<file path="config.mk">
export PLATFORM = ihp-sg13g2
export DESIGN_NAME = stream_mux_4_to_1
export DESIGN_NICKNAME = d
export VERILOG_FILES = /design/src/rtl/stream_mux_4_to_1.sv
export SDC_FILE = /design/constraint.sdc
export NUM_CORES = 1
export LEC_CHECK = 0
export CAP_MARGIN = 5
export CORE_AREA = 30 30 93 96
export DETAILED_ROUTE_END_ITERATION = 7
export DIE_AREA = 0 0 123 126
export DONT_BUFFER_PORTS = 1
export PLACE_DENSITY_LB_ADDON = 0.25
export SYNTH_ARGS = -nofsm -noshare
export SYNTH_HDL_FRONTEND = slang
export SYNTH_SLANG_ARGS = --single-unit
</file>
<file path="constraint.sdc">
create_clock -name clk -period 1.1 [get_ports clk]
set_input_delay 0.055 -clock clk [delete_from_list [all_inputs] [get_ports clk]]
set_output_delay 0.055 -clock clk [all_outputs]
set_load 0.01 [all_outputs]
</file>
<file path="src/rtl/stream_mux_4_to_1.sv">
`default_nettype none
// ============================================================================
// Module   : stream_mux_4_to_1
// Brief    : Round-robin 4:1 valid/ready stream merge with packet locking;
//            each output beat is tagged with its source channel index.
// Revision : 1.0
// ============================================================================
module stream_mux_4_to_1 #(
    parameter int WIDTH = 8
) (
    input  logic               clk,
    input  logic               rst_n,
    input  logic [3:0]         i_in_valid,
    input  logic [4*WIDTH-1:0] i_in_data,
    input  logic [3:0]         i_in_last,
    output logic [3:0]         o_in_ready,
    output logic               o_out_valid,
    output logic [WIDTH-1:0]   o_out_data,
    output logic               o_out_last,
    output logic [1:0]         o_out_sel,
    input  logic               i_out_ready
);

    typedef enum logic [0:0] {
        ST_ARB  = 1'b0,
        ST_LOCK = 1'b1
    } state_t;

    state_t           r_state;
    logic [1:0]       r_owner;
    logic [1:0]       r_last_grant;
    logic             r_out_valid;
    logic [WIDTH-1:0] r_out_data;
    logic             r_out_last;
    logic [1:0]       r_out_sel;

    logic [WIDTH-1:0] w_ch_data [4];
    logic             w_found;
    logic [1:0]       w_sel;
    logic [1:0]       w_cand;
    logic [3:0]       w_grant;
    logic             w_can_load;
    logic             w_xfer;
    logic             w_sel_last;

    for (genvar g = 0; g < 4; g++) begin : g_unpack
        assign w_ch_data[g] = i_in_data[g*WIDTH +: WIDTH];
    end

    // Search starts just after the last winner, so the most recent winner
    // has the lowest priority on the next arbitration.
    always_comb begin
        w_found = 1'b0;
        w_sel   = 2'd0;
        w_cand  = 2'd0;
        if (r_state == ST_LOCK) begin
            w_found = i_in_valid[r_owner];
            w_sel   = r_owner;
        end else begin
            for (int k = 1; k <= 4; k++) begin
                w_cand = r_last_grant + 2'(k);
                if (!w_found && i_in_valid[w_cand]) begin
                    w_found = 1'b1;
                    w_sel   = w_cand;
                end
            end
        end
    end

    assign w_grant    = w_found ? (4'b0001 << w_sel) : 4'b0000;
    assign w_can_load = !r_out_valid || i_out_ready;
    // rst_n gates the handshake so no channel sees ready while in reset.
    assign w_xfer     = w_found && w_can_load && rst_n;
    assign o_in_ready = w_xfer ? w_grant : 4'b0000;
    assign w_sel_last = i_in_last[w_sel];

    always_ff @(posedge clk or negedge rst_n) begin
        if (!rst_n) begin
            r_state      <= ST_ARB;
            r_owner      <= 2'd0;
            r_last_grant <= 2'd3;
            r_out_valid  <= 1'b0;
            r_out_data   <= '0;
            r_out_last   <= 1'b0;
            r_out_sel    <= 2'd0;
        end else begin
            if (w_xfer) begin
                r_out_valid <= 1'b1;
                r_out_data  <= w_ch_data[w_sel];
                r_out_last  <= w_sel_last;
                r_out_sel   <= w_sel;
                case (r_state)
                    ST_ARB: begin
                        if (w_sel_last) begin
                            r_last_grant <= w_sel;
                        end else begin
                            r_state <= ST_LOCK;
                            r_owner <= w_sel;
                        end
                    end
                    ST_LOCK: begin
                        if (w_sel_last) begin
                            r_state      <= ST_ARB;
                            r_last_grant <= r_owner;
                        end
                    end
                    default: r_state <= ST_ARB;
                endcase
            end else if (i_out_ready) begin
                r_out_valid <= 1'b0;
            end
        end
    end

    assign o_out_valid = r_out_valid;
    assign o_out_data  = r_out_data;
    assign o_out_last  = r_out_last;
    assign o_out_sel   = r_out_sel;

endmodule
`default_nettype wire

</file>
After elaboration in Yosys (flattened, before gate mapping)
Index checks and enable logic that the tools add are counted.
{"block": "totals", "in_bits": 43, "elab_cells": 72, "register_bits": 17}
{"block": "classes", "magnitude_cmp": 7, "n_mux": 36, "bitwise_logic": 3, "addsub": 3, "shift": 1, "reduce_logical": 13, "eq_ne": 2}
{"cell": "< comparator 2 x 3 -> 1 bit, second input constant", "count": 6}
{"cell": "2-to-1 mux 1 bit", "count": 17}
{"cell": "binary-select mux 8 bit (select 2 bit)", "count": 1}
{"cell": "2-to-1 mux 8 bit", "count": 2}
{"cell": "2-to-1 mux 2 bit", "count": 7}
{"cell": "binary-select mux 1 bit (select 2 bit)", "count": 6}
{"cell": "2-to-1 mux 4 bit", "count": 2}
{"cell": "AND reduction 3 bit", "count": 2}
{"cell": "logical AND 1 bit", "count": 5}
{"cell": "adder 2 bit, second input constant", "count": 2}
{"cell": "logical NOT 1 bit", "count": 4}
{"cell": "case mux 2 bit (2 select lines)", "count": 1}
{"cell": "left shift 1 x 2 -> 4 bit, first input constant", "count": 1}
{"cell": ">= comparator 3 bit, second input constant", "count": 1}
{"cell": "NOT 2 -> 3 bit", "count": 1}
{"cell": "adder 2 x 1 -> 2 bit, second input constant", "count": 1}
{"cell": "inequality test 2 x 1 -> 1 bit, second input constant", "count": 1}
{"cell": "inequality test 2 bit, second input constant", "count": 1}
{"cell": "NOT 1 bit", "count": 2}
{"cell": "nonzero test 2 bit", "count": 1}
{"cell": "logical OR 1 bit", "count": 1}

Longest topological paths before layout
{"block": "logic_depth", "ltp_word": 21, "mapped_depth": 9, "ltp_nobuf": 7}

Worst setup path after synthesis
OpenSTA, ideal clock, no wires.
{"block": "synth_timing", "path_type": "flip-flop to flip-flop", "from": "register r_last_grant[1]", "to": "register r_owner[0]", "t_required_ns": 0.983, "t_arrival_ns": 1.086, "setup_slack_ns": -0.103, "path_stages_with_launch": 9, "cell_sequence": "dfrbpq_1 > inv_1 > nor4_1 > a21oi_1 > a22oi_1 > buf_8 > mux2_2 > nor3_2 > nand2b_1"}
{"block": "synth_between", "elab_chain_len": 21, "word_cells_on_any_way": 36}
{"element": "from (decl)", "line": "31", "text": "logic [1:0] r_last_grant;"}
{"element": "from (signal assigned)", "line": "95", "text": "r_last_grant <= w_sel;"}
{"element": "from (signal assigned)", "line": "104", "text": "r_last_grant <= r_owner;"}
{"element": "adder 2 x 1 -> 2 bit", "line": "61", "text": "w_cand = r_last_grant + 2'(k);"}
{"element": "binary-select mux 1 bit (select 2 bit)", "line": "62", "text": "if (!w_found && i_in_valid[w_cand]) begin"}
{"element": "2-to-1 mux 1 bit (implied by the code)", "line": "62"}
{"element": "2-to-1 mux 1 bit", "line": "62"}
{"element": "2-to-1 mux 1 bit", "line": "56", "text": "if (r_state == ST_LOCK) begin"}
{"element": "logical NOT 1 bit", "line": "62"}
{"element": "logical AND 1 bit", "line": "62"}
{"element": "2-to-1 mux 1 bit", "line": "62"}
{"element": "[... 5 more ...]"}
{"element": "logical NOT 1 bit", "line": "62"}
{"element": "logical AND 1 bit", "line": "62"}
{"element": "2-to-1 mux 2 bit", "line": "62"}
{"element": "2-to-1 mux 2 bit", "line": "56"}
{"element": "binary-select mux 1 bit (select 2 bit)", "line": "75", "text": "assign w_sel_last = i_in_last[w_sel];"}
{"element": "2-to-1 mux 1 bit (implied by the code)", "line": "75"}
{"element": "NOT 1 bit (no line)"}
{"element": "AND reduction 3 bit (no line)"}
{"element": "to (signal assigned)", "line": "98", "text": "r_owner <= w_sel;"}
{"element": "to (decl)", "line": "30", "text": "logic [1:0] r_owner;"}
Several ways; a longest one is shown, not always the timed one. The select of a mux whose other input is x is not followed.
A chain may end at the register's enable or synchronous reset.

Worst setup path after layout
{"block": "layout_timing", "from": "register r_last_grant[1]", "to": "register r_state"}
{"block": "layout_between", "elab_chain_len": 20, "word_cells_on_any_way": 35}
{"element": "adder 2 x 1 -> 2 bit", "line": "61"}
{"element": "binary-select mux 1 bit (select 2 bit)", "line": "62"}
{"element": "2-to-1 mux 1 bit (implied by the code)", "line": "62"}
{"element": "2-to-1 mux 1 bit", "line": "62"}
{"element": "2-to-1 mux 1 bit", "line": "56"}
{"element": "logical NOT 1 bit", "line": "62"}
{"element": "logical AND 1 bit", "line": "62"}
{"element": "2-to-1 mux 1 bit", "line": "62"}
{"element": "[... 4 more ...]"}
{"element": "2-to-1 mux 1 bit", "line": "56"}
{"element": "logical NOT 1 bit", "line": "62"}
{"element": "logical AND 1 bit", "line": "62"}
{"element": "2-to-1 mux 2 bit", "line": "62"}
{"element": "2-to-1 mux 2 bit", "line": "56"}
{"element": "binary-select mux 1 bit (select 2 bit)", "line": "75"}
{"element": "2-to-1 mux 1 bit (implied by the code)", "line": "75"}
{"element": "2-to-1 mux 1 bit", "line": "94, 102"}
{"element": "to (signal assigned)", "line": "79", "text": "r_state <= ST_ARB;"}
{"element": "to (signal assigned)", "line": "97", "text": "r_state <= ST_LOCK;"}
{"element": "to (signal assigned)", "line": "103", "text": "r_state <= ST_ARB;"}
{"element": "to (decl)", "line": "29", "text": "state_t r_state;"}
Several ways; a longest one is shown, not always the timed one. The select of a mux whose other input is x is not followed.

==> flow_summary.yaml <==
clock_tree:
  clkTransAtPathRegs_ns: 0.06
  root_buffer: "buf_2"
  tritoncts: "built"
  clkLatencyLatePin_ns: 0.19
  numClockSinks: 17
  clock_path_buffers: 2
  cts_max_level: 2
  numCtsBuffers: 5
drt:
  vias_per_cell: 6.63
  vias: 1060
  wl_um: 5550
  wl_per_cell_um: 34.7
  drc: 0
  dr.pass1.iters: 4
  antenna_left: 0
  drt-initial-drc-count: 54
global_routing:
  grt_max_degree: 18
  grt_overflow: 0
  grt_usage_pct: 4.59
  grt_pass1_vias: 1017
  antenna_found_initial: 0
  grt_pass1_wl_um: 7540
worst_setup_path:
  r2r-start: "r_last_grant[1]"
  crit_fanout: 5
  cp_top_family: "compound AO/OA/AOI/OAI gates"
  rrSetupSlack_ns: -0.24
  cp_num_buf_inv: 3
  cpMostUsedCell: "a221oi_1"
  crit_path_top_delay_cell: "dfrbpq_2"
  crit_path_cell_trace: "buf_2 -> nor2b_1 -> a221oi_1 -> a22oi_1 -> buf_8 -> buf_1 -> mux2_2 -> and3_1 -> a221oi_1"
  crit_required_ns: 1.15
  r2r-end: "r_state"
  cp.arrival_ns: 1.39
  critPathMaxStageDelay_ns: 0.21
  path_class: "reg -> reg"
  cp-start-kind: "flop"
  reg2regPathDepth: 9
  crit_path_end_kind: "flop"
timing:
  fanout_violations: 0
  rsz0062_at_grt: "true"
  max-slew-margin-rel_pct: 90.7
  slew_viol_final: 0
  fin_crit_ns: 1.34
  finalSetupViolations: 19
  worstMarginPinSlew_ns: 0.232
  min_period_over_period_pct: 122
  hold_ws_ns: 0.0289
  finClkSkew_ns: 0.00994
  hold_viol: 0
  setup_slack_ns: -0.237
  fmax_mhz: 748
outcome:
  failed_checks: "setup timing"
  status: "finished with violations"
logic_synthesis:
  netlist_area_mm2: 0.00215
  yosysUniqueCellTypes: 27
  yosys_warnings: 1
  synth.yosys.seq_area_share_pct: 38.8
  ys_ff_latch: 17
  synthCells: 110
  synth_fp_nets: 153
  synth_area_per_cell_um2: 19.5
placed_design:
  io_buffers: 0
  place_area_mm2: 0.00233
  post-place-ws_ns: -0.188
  dp_hpwl_um: 4340
  finalWeightedCongestion: 0.583
finish:
  layout.nets: 202
  area_growth_pct: 26.4
  drive_above_1_share_pct: 25.6
  diodes: 0
  design_area_mm2: 0.00271
worst_hold_path:
  worstHoldStart: "i_out_ready"
  hold_depth: 2
  min_to: "o_out_valid"
  holdCritPathClass: "in -> reg"
die:
  pin_count: 59
  core_mm2: 0.00401
  num_rows: 17
  tap_cells: 0
  dieHeight_um: 126
  start_util_pct: 53.5
  fp.dieW_um: 123
  die_area_mm2: 0.0155
power_and_ir_drop:
  power_leakage_nw: 103
  power_density_mw_per_mm2: 1490
  vdd.ir_drop.worst_uv: 16500
flow_run:
  drv_cap: 0
repair_timing:
| action | in CTS | in global routing |
|---|---|---|
| setup endpoints to repair | 20 | 20 |
| pin swaps | 12 | 10 |
| hold endpoints to repair | 17 | 0 |
| resized for setup | 16 | 7 |
| hold buffers | 1 | 0 |
| setup buffers | 12 | 7 |
cells in the mapped netlist:
| library cell | instances | area, um2 |
|---|---|---|
| buf_8 | 2 | 47.2 |
| nand2_1 | 9 | 65.3 |
| and2_1 | 2 | 18.1 |
| nor2_1 | 3 | 21.8 |
| o21ai_1 | 9 | 81.6 |
| a22oi_1 | 2 | 21.7 |
| dfrbpq_1 | 17 | 833 |
| nor2b_1 | 3 | 27.2 |
| nor3_2 | 1 | 16.3 |
| buf_4 | 1 | 14.5 |
| a21o_1 | 1 | 12.7 |
| inv_8 | 1 | 18.1 |
| a21oi_1 | 4 | 36.3 |
| inv_1 | 5 | 27.2 |
| nor4_1 | 2 | 21.8 |
| mux4_1 | 10 | 381 |
| or2_1 | 3 | 27.2 |
| a221oi_1 | 3 | 43.5 |
| mux2_2 | 2 | 39.9 |
| mux2_1 | 11 | 200 |
| nand3_1 | 4 | 36.3 |
| and3_1 | 1 | 12.7 |
| buf_2 | 2 | 18.1 |
| nand2b_1 | 6 | 54.4 |
| nor3_1 | 2 | 18.1 |
| nand2b_2 | 1 | 14.5 |
| nand3b_1 | 3 | 38.1 |
registers in the layout, summed over array words and instances (netlist names):
name,flops
r_state,1
o_out_valid,1
o_out_last,1
o_out_data,8
r_owner,2
o_out_sel,2
r_last_grant,2
layer usage:
layer	vias up	GRT usage [%]	wire length [um]	share of wire [%]
Metal1	531	-	-	-
Metal2	490	12.3	3110	56
Metal3	35	6.73	2270	41
Metal4	4	0	151	2.7
Metal5	-	0	10	0.18
worst max-delay path by stage:
stage                               end  cells after the start             from
after global placement       r_owner[0]                      8  r_last_grant[1]
after detailed placement     r_owner[0]                      8  r_last_grant[1]
after floorplan           o_out_data[0]                      8  r_last_grant[1]
after global routing      o_in_ready[3]                      9  r_last_grant[1]
after CTS                 o_out_data[3]                      9  r_last_grant[1]
final                           r_state                      9  r_last_grant[1]
area by class of cell:
type / count / area, um2
clock buffers: 5 / 45.4
clock inverters: 3 / 16.3
fillers: 182 / 1300
inverters: 6 / 47.2
multi-input cells: 82 / 1250
flip-flops and latches: 17 / 836
repair buffers: 47 / 517
metrics by stage:
step                utilization [%]  TNS [ns]  std cells  total power [mW]
detailed placement             58.1     -2.16        130              3.30
global route                   67.6     -4.75        160              4.23
finish                         67.6     -3.60        160              4.05
global placement               58.1     -1.57        130              3.25
CTS                            64.7     -3.35        151              3.86
floorplan                         -    -0.443        110              2.86
layout by cell type (no fill, tap or decap), types with 3 or more instances in the layout:
cell type  Yosys  routed
buf_2          2      13
nand3b_1       3       3
o21ai_1        9       9
nand2b_1       6       5
inv_1          5       7
mux2_1        11      11
nor3_2         1       3
or2_1          3       3
a221oi_1       3       3
buf_8          2       7
buf_1          0      30
nand3_1        4       4
nand2_1        9       7
mux4_1        10      10
dfrbpq_1      17      15
report_power, final:
| part | switching (mW) | internal [mW] |
|---|---|---|
| clock network | 0.142 | 0.0985 |
| logic | 0.841 | 1.50 |
| registers | 0.205 | 1.26 |
worst register-to-register path, delay by kind of cell, from the launching register on:
kind	cells	stage delay, ns
and+or+nand+nor	2	0.14
AOI/OAI and AO/OA	3	0.34
DFF	1	0.21
buffers and inverters	3	0.30
muxes	1	0.19
cells by family (layout without fill, tap and decap cells):
family | Yosys count | in the layout | share of synthesized area [%]
multiplexers | 23 | 23 | 28.9
flip-flops | 17 | 17 | 38.8
AND/OR/NAND/NOR | 40 | 40 | 17.3
buffers and inverters | 11 | 61 | 5.83
AO/OA/AOI/OAI | 19 | 19 | 9.13
No activity file was read; power rests on OpenSTA's default activity.
